File: config.mk
export PLATFORM = asap7
export DESIGN_NAME = music_seq_ctrl
export DESIGN_NICKNAME = d
export VERILOG_FILES = /design/src/rtl/music_seq_ctrl.sv
export SDC_FILE = /design/constraint.sdc
export NUM_CORES = 1
export LEC_CHECK = 0
export BUFFER_PORTS_ARGS = -buffer_cell BUFx3_ASAP7_75t_R
export CORE_AREA = 1 1 15.9 13.1
export CORNER = WC
export CTS_BUF_LIST = BUFx2_ASAP7_75t_R BUFx4_ASAP7_75t_R BUFx8_ASAP7_75t_R
export CTS_CLUSTER_SIZE = 28
export DETAILED_ROUTE_END_ITERATION = 6
export DIE_AREA = 0 0 16.9 14.1
export GPL_TIMING_DRIVEN = 0
export PLACE_DENSITY = 0.68
export SYNTH_ARGS = -nofsm -noshare
export SYNTH_HDL_FRONTEND = slang
export SYNTH_SLANG_ARGS = --single-unit
export TNS_END_PERCENT = 100
File: constraint.sdc
# times in ps, capacitances in fF
create_clock -name clk -period 870 [get_ports clk]
set_input_delay 0 -clock clk [delete_from_list [all_inputs] [get_ports clk]]
set_output_delay 0 -clock clk [all_outputs]
set_load 2 [all_outputs]
File: src/rtl/music_seq_ctrl.sv
// music_seq_ctrl: song ROM playback sequencer driving a square-wave buzzer.
// Ports: clk, rst (async high); start_i/stop_i/loop_en_i user controls;
//   rom_addr_o/rom_en_o/rom_data_i song ROM (1-cycle read latency);
//   buzzer_o audio; playing_o busy flag; done_o end-of-song pulse.
module music_seq_ctrl #(
  parameter int ADDR_WIDTH = 16,
  parameter int DATA_WIDTH = 32,
  parameter int TICK_DIV   = 1_000_000,
  parameter int GAP_TICKS  = 2
) (
  input  logic                  clk,
  input  logic                  rst,
  input  logic                  start_i,
  input  logic                  stop_i,
  input  logic                  loop_en_i,
  output logic [ADDR_WIDTH-1:0] rom_addr_o,
  output logic                  rom_en_o,
  input  logic [DATA_WIDTH-1:0] rom_data_i,
  output logic                  buzzer_o,
  output logic                  playing_o,
  output logic                  done_o
);

  localparam int PW = $clog2(TICK_DIV);

  typedef enum logic [2:0] {
    S_IDLE,
    S_FETCH,
    S_DECODE,
    S_PLAY,
    S_GAP,
    S_END
  } state_t;

  state_t state, state_n;

  logic [ADDR_WIDTH-1:0] addr;
  logic [15:0]           half;
  logic [15:0]           ticks;
  logic [15:0]           tone;
  logic [PW-1:0]         presc;
  logic                  buzz;

  logic addr_clr, addr_inc;
  logic note_load, gap_load;
  logic adv, wrap_req;

  logic end_mark, dur_zero;
  logic tick_wrap, last_tick;
  logic at_max, tone_edge;

  assign end_mark  = (rom_data_i == {DATA_WIDTH{1'b1}});
  assign dur_zero  = (rom_data_i[15:0] == 16'd0);
  assign tick_wrap = (presc == PW'(TICK_DIV - 1));
  assign last_tick = tick_wrap && (ticks == 16'd1);
  assign at_max    = (addr == {ADDR_WIDTH{1'b1}});
  assign tone_edge = (half != 16'd0) && (tone == half - 16'd1);

  always_ff @(posedge clk or posedge rst) begin
    if (rst) state <= S_IDLE;
    else     state <= state_n;
  end

  always_comb begin
    state_n   = state;
    addr_clr  = 1'b0;
    addr_inc  = 1'b0;
    note_load = 1'b0;
    gap_load  = 1'b0;
    adv       = 1'b0;
    wrap_req  = 1'b0;
    unique case (state)
      S_IDLE: begin
        if (start_i && !stop_i) begin
          addr_clr = 1'b1;
          state_n  = S_FETCH;
        end
      end
      S_FETCH: state_n = S_DECODE;
      S_DECODE: begin
        if (end_mark) begin
          wrap_req = 1'b1;
        end else if (dur_zero) begin
          adv = 1'b1;
        end else begin
          note_load = 1'b1;
          state_n   = S_PLAY;
        end
      end
      S_PLAY: begin
        if (last_tick) begin
          if (GAP_TICKS == 0) begin
            adv = 1'b1;
          end else begin
            gap_load = 1'b1;
            state_n  = S_GAP;
          end
        end
      end
      S_GAP: begin
        if (last_tick) adv = 1'b1;
      end
      S_END: state_n = S_IDLE;
      default: state_n = S_IDLE;
    endcase
    // Advancing past the last ROM address behaves like an end marker.
    if (adv) begin
      if (at_max) begin
        wrap_req = 1'b1;
      end else begin
        addr_inc = 1'b1;
        state_n  = S_FETCH;
      end
    end
    if (wrap_req) begin
      if (loop_en_i) begin
        addr_clr = 1'b1;
        state_n  = S_FETCH;
      end else begin
        state_n = S_END;
      end
    end
    if (stop_i && state != S_IDLE) begin
      state_n   = S_IDLE;
      addr_clr  = 1'b0;
      addr_inc  = 1'b0;
      note_load = 1'b0;
      gap_load  = 1'b0;
    end
  end

  always_ff @(posedge clk or posedge rst) begin
    if (rst) begin
      addr  <= '0;
      half  <= '0;
      ticks <= '0;
      tone  <= '0;
      presc <= '0;
      buzz  <= 1'b0;
    end else begin
      if (addr_clr)      addr <= '0;
      else if (addr_inc) addr <= addr + ADDR_WIDTH'(1);

      // PLAY and GAP share the prescaler and tick counter.
      if (note_load) begin
        half  <= rom_data_i[31:16];
        ticks <= rom_data_i[15:0];
        presc <= '0;
      end else if (gap_load) begin
        ticks <= 16'(GAP_TICKS);
        presc <= '0;
      end else if (state == S_PLAY || state == S_GAP) begin
        if (tick_wrap) begin
          presc <= '0;
          ticks <= ticks - 16'd1;
        end else begin
          presc <= presc + PW'(1);
        end
      end

      if (note_load) begin
        tone <= '0;
      end else if (state == S_PLAY && half != 16'd0) begin
        if (tone_edge) tone <= '0;
        else           tone <= tone + 16'd1;
      end

      // Buzzer is silent in every state but PLAY, including on stop.
      if (state_n != S_PLAY || note_load) buzz <= 1'b0;
      else if (state == S_PLAY && tone_edge) buzz <= ~buzz;
    end
  end

  assign rom_addr_o = addr;
  assign rom_en_o   = (state == S_FETCH);
  assign buzzer_o   = buzz;
  assign playing_o  = (state != S_IDLE);
  assign done_o     = (state == S_END);

endmodule
# Word level (Yosys, flattened, before mapping)
# Cells that the tools add are included.
[op_classes]
addsub = 5
n_eq_ne = 11
n_mux = 47
bitwise_logic = 1
reduce_logical = 19
[ops]
columns = ["operator", "count"]
rows = [
  ["16-bit 2-to-1 mux", 9],
  ["20-bit 2-to-1 mux", 4],
  ["16-bit by 1-bit adder with 16-bit output, second input constant", 2],
  ["32-bit equality test, second input constant", 1],
  ["16-bit by 1-bit subtractor with 16-bit output, second input constant", 2],
  ["3-bit 2-to-1 mux", 9],
  ["1-bit 2-to-1 mux", 23],
  ["20-bit by 1-bit adder with 20-bit output, second input constant", 1],
  ["20-bit equality test, second input constant", 1],
  ["16-bit by 1-bit equality test with 1-bit output, second input constant", 1],
  ["16-bit equality test", 1],
  ["16-bit equality test, second input constant", 1],
  ["16-bit logical NOT", 1],
  ["16-bit nonzero test", 1],
  ["3-bit one-hot mux with 5 select lines", 1],
  ["3-bit nonzero test", 3],
  ["3-bit by 2-bit equality test with 1-bit output, second input constant", 2],
  ["3-bit equality test, second input constant", 2],
  ["1-bit logical AND", 6],
  ["2-bit nonzero test", 3],
  ["3-bit by 1-bit equality test with 1-bit output, second input constant", 1],
  ["3-bit logical NOT", 1],
  ["3-bit by 2-bit inequality test with 1-bit output, second input constant", 1],
  ["1-bit logical OR", 2],
  ["4 further kinds", 4],
]
[totals]
regBits = 88
input_bits = 37

# Logic depth before layout (Yosys ltp)
# Gate-level depths: netlist of the first run.
[depth]
depth_word = 11
depth_mapped = 11
ltp_nobuf = 7

# Worst setup path after synthesis of the first run
# OpenSTA, ideal clock, no wires.
[synth_path]
path_kind = "reg2reg"
from = "reg half[2]"
to = "reg tone[12]"
setup_ps = 10.6
t_arrival_ps = 587.1
path_slack_ps = 272.4
path_stages_with_launch = 9
cell_sequence = "DFFASRHQNx1 -> AND5x2 -> AND5x1 -> XOR2x2 -> OR5x1 -> OR5x1 -> OA21x2 -> OA211x2 -> BUFx6f"
[synth_between]
elab_chain_cells = 6
[synth_lines]
columns = ["item", "line_no", "text"]
rows = [
  ["start, declared", "38", "logic [15:0] half;"],
  ["start signal, assigned", "146", "half <= rom_data_i[31:16];"],
  ["16-bit by 1-bit subtractor with 16-bit output", "57", "assign tone_edge = (half != 16'd0) && (tone == half - 16'd1);"],
  ["16-bit equality test", "57", ""],
  ["1-bit logical AND", "57", ""],
  ["16-bit 2-to-1 mux", "164", "if (tone_edge) tone <= '0;"],
  ["16-bit 2-to-1 mux", "163", "end else if (state == S_PLAY && half != 16'd0) begin"],
  ["16-bit 2-to-1 mux", "161", "if (note_load) begin"],
  ["end signal, assigned", "165", "else tone <= tone + 16'd1;"],
  ["end, declared", "40", "logic [15:0] tone;"],
]
# Several ways; a longest one is shown, not always the timed one. The select of a mux whose other input is x is not followed.
# A chain may end at the register's enable or synchronous reset.

# Worst setup path after layout of the first run
[layout_path]
from = "reg half[1]"
to = "reg tone[12]"
# Same word-level chain as after synthesis.

==> results of run 1 <==
## sequential cells by signal, indices dropped and copies added (netlist names)
name        cells
buzzer_o        1
ticks          16
tone           16
presc          20
state           3
rom_addr_o     16
half           16
## metrics by stage
stage | power (uW) | setup WS [ps]
2_1_floorplan | 232 | 272
3_3_place_gp | 253 | 234
3_5_place_dp | 256 | 232
4_1_cts | 320 | 222
5_1_grt | 332 | 207
6_report | 321 | 221
## what timing repair did
item                                   4_1_cts  5_1_grt
hold buffers                                92        0
gates resized for setup                      0        0
endpoints found under the hold margin       83        0
## worst max-delay path by stage
| stage | startpoint | endpoint | slack, ps | cells past startpoint |
|---|---|---|---|---|
| after floorplan | half[2]$_DFFE_PP0P_ | tone[12]$_DFFE_PP0P_ | 272 | 8 |
| after global placement | half[2]$_DFFE_PP0P_ | tone[12]$_DFFE_PP0P_ | 234 | 8 |
| after detailed placement | half[1]$_DFFE_PP0P_ | tone[12]$_DFFE_PP0P_ | 232 | 8 |
| after CTS | half[1]$_DFFE_PP0P_ | tone[12]$_DFFE_PP0P_ | 222 | 8 |
| after global routing | half[1]$_DFFE_PP0P_ | tone[12]$_DFFE_PP0P_ | 207 | 8 |
| final | half[1]$_DFFE_PP0P_ | tone[12]$_DFFE_PP0P_ | 221 | 8 |
## area by class of cell
type / count / share of cell area
tie cells: 88 / 0.0360
multi-input cells: 451 / 0.450
repair buffers: 150 / 0.114
inverters: 63 / 0.0262
flip-flops and latches: 88 / 0.312
clock inverters: 7 / 0.00531
plain buffers: 30 / 0.0238
clock buffers: 9 / 0.00859
well taps: 88 / 0.0240
## logic make-up (layout without fill, tap and decap cells)
group,count (synthesis),in the layout,share of synthesized area
xor gates and xnor gates,37,37,0.0687
buffers and inverters,93,259,0.0611
and+or+nand+nor,275,275,0.302
other,1,88,0.000504
AOI/OAI and AO/OA,139,139,0.184
DFF,88,88,0.384
## layout by cell type, fill, tap and decap left out, types with 24 or more instances in the layout
cell,count
BUFx2,109
DFFASRHQNx1,88
TIEHIx1,88
BUFx3,66
INVx1,62
AND3x1,48
AND2x2,44
NAND2x1,43
OA21x2,36
OR3x1,35
AO21x1,29
AND4x1,25
XNOR2x2,24
## worst max-delay path: cells and delay by family (launching register included)
| kind | cells | cell delay, ps |
|---|---|---|
| AOI/OAI and AO/OA | 2 | 118 |
| buffers and inverters | 1 | 28 |
| DFF | 1 | 126 |
| xor gates and xnor gates | 1 | 51 |
| and+or+nand+nor | 4 | 319 |
## power breakdown
group | internal, uW | switching, uW | total, uW
Combinational | 76.7 | 69.0 | 147
Clock | 17.6 | 34.8 | 52.4
Sequential | 97.0 | 24.3 | 121
Total | 191 | 128 | 321
## routing by layer
layer	vias up	part of all wire
M5	0	0.029
M4	63	0.11
M3	484	0.48
M2	3915	0.38
M7	-	0
M6	0	0
M1	2643	-
==> flow_summary.yaml, run 1 <==
status:
  run_status: "finished, final reports clean"
global_routing:
  grt_util_all_layers: 0.104
  gr-usage-m3: 0.210
  grt_busiest_layer: "M2"
  first_pass_grt_wire_length_um: 3200
  gr-total-overflow: 0
  groute.layer.m2.usage: 0.248
  gr-usage-m4: 0.0239
  first_global_vias: 6621
  grt_max_degree: 41
worst_setup_path:
  worst-endpoint-required_ps: 964
  timing.setup.critical_path_class: "register to register"
  cpMostUsedCell: "OR5x1"
  r2r.worst_path.cells: 8
  slowest_delay_ps: 126
  crit_path_start_kind: "register"
  crit_chain: "AND5x2 > AND5x1 > XOR2x2 > OR5x1 > OR5x1 > OA21x2 > OA211x2 > BUFx6f"
  r2r_end: "tone[12]$_DFFE_PP0P_"
  worstSetupEndpointType: "register"
  cpMaxStageDelayCell: "DFFASRHQNx1"
  r2r_start: "half[1]$_DFFE_PP0P_"
  setup.reg_to_reg.worst_slack_ps: 221
  worst_ep_arrival_time_ps: 743
  path_max_fanout: 9
clock_network:
  clk_transition_reported_paths_ps: 44
  clk_latency_ps: 98
  cts_made_buffers: 9
  clock_tree.buffer_depth: 2
  tritoncts: "built"
  clockRootBuffer: "BUFx4"
  cts_setup_buffers: 0
  cts_sinks: 88
  htree_levels: 3
timing:
  fin_skew_ps: 8.48
  hold_slack_final_ps: 4.65
  final.period_utilization: 0.745
  setup_violations: 0
  final_max_slew_viol_count: 0
  hold_violations: 0
  totalNegativeSetupSlack_ps: 0
  slew-limit-headroom: 0.616
  transition_at_the_pin_with_the_smallest_max_transition_slack_ps: 123
  final_period_minus_worst_setup_slack_ps: 649
  maxClockFrequency_ghz: 1.54
  rsz0062_at_grt: "false"
die:
  num_rows: 44
  die_area_um2: 238
  floorplan.initialDensity: 0.492
  die_height_um: 14.1
  design.portCount: 57
  core-area_um2: 176
  die-width_um: 16.9
layout:
  area.sequential_um2: 33.4
  area_delta_synth_final_pct: 23.2
  final_nets: 918
  final_layout_size_suffix_gt1_frac: 0.387
  postLayoutCoreUtil: 0.606
  final_area_um2: 107
  diodes: 0
  stdcell_count: 974
  fill_cells: 979
  multiInputGateArea_um2: 48.1
placement:
  gpl.final_weighted_congestion: 0.579
  dp.cells: 866
  placedInstanceArea_um2: 98.8
  detailedPlacementHpwl_um: 1460
  port_buffers: 56
yosys:
  synthTopCellsByArea: "DFFASRHQNx1 (38%), AND3x1 (4.8%), AND2x2 (4.4%)"
  syn-mean-instance-area_um2: 0.137
  synth-seq-cells: 88
  area_share_of_the_largest_cell_type_after_synthesis: 0.384
  synthFlopType: "DFFASRHQNx1"
  synth-async-reset-ratio: 1.00
  synth-seq-area-share: 0.384
  synth_largest_area_cell: "DFFASRHQNx1"
  synth-warning-count: 1
  cell_area_after_synthesis_um2: 86.8
  post_synth_num_cell_types: 39
  post-synth-top-count-cell: "DFFASRHQNx1"
  synth.top_cells.by_count: "DFFASRHQNx1 (88), INVx1 (63), AND3x1 (48)"
  synth_cells: 633
route:
  drt_drc_violations_left: 0
  drt_iter0_drcs: 142
  wire_per_inst_um: 2.03
  wl_m4_um: 211
  dr_vias_cell: 7.29
  m3RoutedLength_um: 956
  route.final.wire_length_um: 1980
  routedLengthm2_um: 756
  ant_nets: 0
  dr_total_vias: 7105
  drt-pass1-iter-count: 4
run:
  maxCapViolations: 0
hold_path:
  min_path_cells: 6
  hp-class: "input pin to register"
  holdPathEnd: "ticks[10]$_DFFE_PP0P_"
  hold_path.startpoint: "rom_data_i[10]"
power:
  power.ir.vdd_worst_mv: 1.34
  power.leakage_uw: 1.20
  power.density_nw_per_um2: 3000
No activity file was read; power rests on OpenSTA's default activity.
==> inputs of run 2 (changes only) <==
Settings changed: ABC_AREA set to 1, CORE_AREA 1 1 15.9 13.1 to 1 1 17.1 14.1, DIE_AREA 0 0 16.9 14.1 to 0 0 18.1 15.1, PLACE_DENSITY 0.68 to 0.67.
Clock period 870 ps to 660 ps, I/O delays scaled along.
==> flow_summary.yaml, run 2 <==
global_routing:
  grt_max_degree: 34
  gr-usage-m3: 0.177
  gr-usage-m4: 0.0189
  groute.layer.m2.usage: 0.232
  first_pass_grt_wire_length_um: 3280
  first_global_vias: 6859
  grt_util_all_layers: 0.0916
  gr-total-overflow: 0
  grt_busiest_layer: "M2"
layout:
  area_delta_synth_final_pct: 21.7
  largest_register_ff_count: 20
  final_common_cell: "NOR2x1"
  final_area_um2: 123
  register_with_the_most_flip_flops: "presc"
  final_layout_size_suffix_gt1_frac: 0.304
  final_nets: 1108
  layout_common_cells: "NOR2x1 (129), BUFx2 (114), NAND2x1 (110)"
  diodes: 0
clock_network:
  clk_latency_ps: 100
  tritoncts: "built"
  clock_tree.buffer_depth: 2
  cts_sinks: 88
  cts_made_buffers: 9
  clk_transition_reported_paths_ps: 47
  clockRootBuffer: "BUFx4"
  htree_levels: 3
die:
  design.portCount: 57
  die-width_um: 18.1
  die_height_um: 15.1
  floorplan.initialDensity: 0.488
  die_area_um2: 273
  core-area_um2: 208
  num_rows: 48
yosys:
  post_synth_num_cell_types: 34
  synth-warning-count: 1
  syn-mean-instance-area_um2: 0.125
  post-synth-top-count-cell: "NOR2x1"
  synth-seq-cells: 88
  cell_area_after_synthesis_um2: 101
  synth_cells: 810
  synth.top_cells.by_count: "NOR2x1 (129), NAND2x1 (110), INVx1 (94)"
  synthFlopType: "DFFASRHQNx1"
  area_share_of_the_largest_cell_type_after_synthesis: 0.329
  synth-seq-area-share: 0.329
  synth-async-reset-ratio: 1.00
  synthTopCellsByArea: "DFFASRHQNx1 (33%), NOR2x1 (11%), NAND2x1 (9.5%)"
  synth_largest_area_cell: "DFFASRHQNx1"
placement:
  place_ws_ps: 71.3
  port_buffers: 56
  gpl.final_weighted_congestion: 0.549
  detailedPlacementHpwl_um: 1480
  placedInstanceArea_um2: 114
route:
  drt_drc_violations_left: 0
  wire_per_inst_um: 1.71
  routedLengthm2_um: 870
  drt_iter0_drcs: 124
  dr_vias_cell: 6.38
  route.final.wire_length_um: 2000
  ant_nets: 0
  wl_m4_um: 127
  dr_total_vias: 7473
  drt-pass1-iter-count: 4
  m3RoutedLength_um: 954
power:
  power.leakage_uw: 1.36
  power.density_nw_per_um2: 4760
  power.ir.vdd_worst_mv: 3.00
timing:
  fin_skew_ps: 8.66
  postLayoutSetupSlackWorst_ps: 60.5
  final_max_slew_viol_count: 0
  slew-limit-headroom: 0.663
  totalNegativeSetupSlack_ps: 0
  maxClockFrequency_ghz: 1.67
  hold_violations: 0
  final_period_minus_worst_setup_slack_ps: 599
  final.period_utilization: 0.908
  transition_at_the_pin_with_the_smallest_max_transition_slack_ps: 108
  rsz0062_at_grt: "false"
  setup_violations: 0
worst_setup_path:
  path_max_fanout: 10
  worst_ep_arrival_time_ps: 673
  crit_path_start_kind: "register"
  worst-endpoint-required_ps: 734
  timing.setup.critical_path_class: "register to register"
  worstSetupEndpointType: "register"
run:
  maxCapViolations: 0
status:
  run_status: "finished, final reports clean"
hold_path:
  hp-class: "input pin to register"
==> run 2: changes by cell type after synthesis, moves of 14 or more <==
| cell | before | now |
|---|---|---|
| NAND3x1 | 1 | 19 |
| AO21x1 | 29 | 65 |
| XNOR2x2 | 24 | 10 |
| OR4x1 | 16 | 2 |
| NAND2x1 | 43 | 110 |
| AND3x1 | 48 | 33 |
| NOR2x1 | 18 | 129 |
| INVx1 | 63 | 94 |
| OAI21x1 | 19 | 49 |
| OA21x2 | 36 | 13 |
| AOI21x1 | 16 | 32 |
| OR3x1 | 35 | 8 |
==> run 2: final timing paths <==
path	slack [ps]	start	depth (start not counted)	endpoint
worst max-delay path	61	state[1]$_DFF_PP0_	11	half[7]$_DFFE_PP0P_
min in group asynchronous	6	rst	6	half[12]$_DFFE_PP0P_
worst max register to register	61	state[1]$_DFF_PP0_	11	half[7]$_DFFE_PP0P_
max in group asynchronous	576	rst	7	rom_addr_o[12]$_DFFE_PP0P_
worst min-delay path	5	rom_data_i[23]	5	half[7]$_DFFE_PP0P_
worst min register to register	85	rom_addr_o[7]$_DFFE_PP0P_	1	rom_addr_o[7]$_DFFE_PP0P_
==> run 2: layout make-up <==
type | count | area, um^2
tap | 96 | 2.80
clock buffer | 9 | 0.919
inverter | 100 | 4.53
fill | 1173 | 84.4
timing repair buffer | 163 | 13.4
tie | 88 | 3.85
sequential | 88 | 33.4
clock inverter | 7 | 1.06
multi-input combinational | 595 | 61.1
buffer | 26 | 2.48
==> run 2: routing by layer <==
layer	vias to the layer above	part of all wire
M1	3016	-
M5	0	0.023
M7	-	0
M4	47	0.064
M3	309	0.48
M2	4101	0.44
M6	0	0
==> run 2: where the power goes <==
part | total [uW] | switching (uW) | internal [uW] | leakage [uW]
combinational | 351 | 192 | 157 | 1.16
clock | 71.8 | 47.6 | 24.2 | 0.0254
sequential | 165 | 34.9 | 130 | 0.176
total | 588 | 275 | 312 | 1.36
==> run 2: repair_timing <==
item                                   4_1_cts  5_1_grt
gates resized for setup                      0        0
endpoints found under the hold margin      125        4
setup buffers                                0        0
hold buffers                               100        4
==> run 2: critical path: stages, from the launching register on <==
cell	delay (ps)
DFFASRHQNx1	124
INVx1	23
AND3x1	56
INVx1	28
AOI21x1	25
NAND2x1	33
NOR2x1	39
BUFx3	58
BUFx3	56
BUFx2	61
AO21x1	39
BUFx2	26
==> run 2: cell families (layout without fill, tap and decap cells) <==
logic type / after synthesis / in the layout / synth area share
AO/OA/AOI/OAI: 164 / 164 / 0.169
XOR/XNOR: 31 / 31 / 0.0491
buffers and inverters: 126 / 305 / 0.0687
flip-flops: 88 / 88 / 0.329
other: 1 / 88 / 0.000431
AND/OR/NAND/NOR: 400 / 400 / 0.384
==> run 2: through the flow <==
stage          hold slack, ps  utilization  total power [uW]  instances
2_1_floorplan            9.97            -               454        897
3_3_place_gp             35.6        0.544               494       1049
3_5_place_dp             16.0        0.548               497       1052
4_1_cts                 0.754        0.593               590       1168
5_1_grt                 0.314        0.594               616       1172
6_report                 4.97        0.594               588       1172
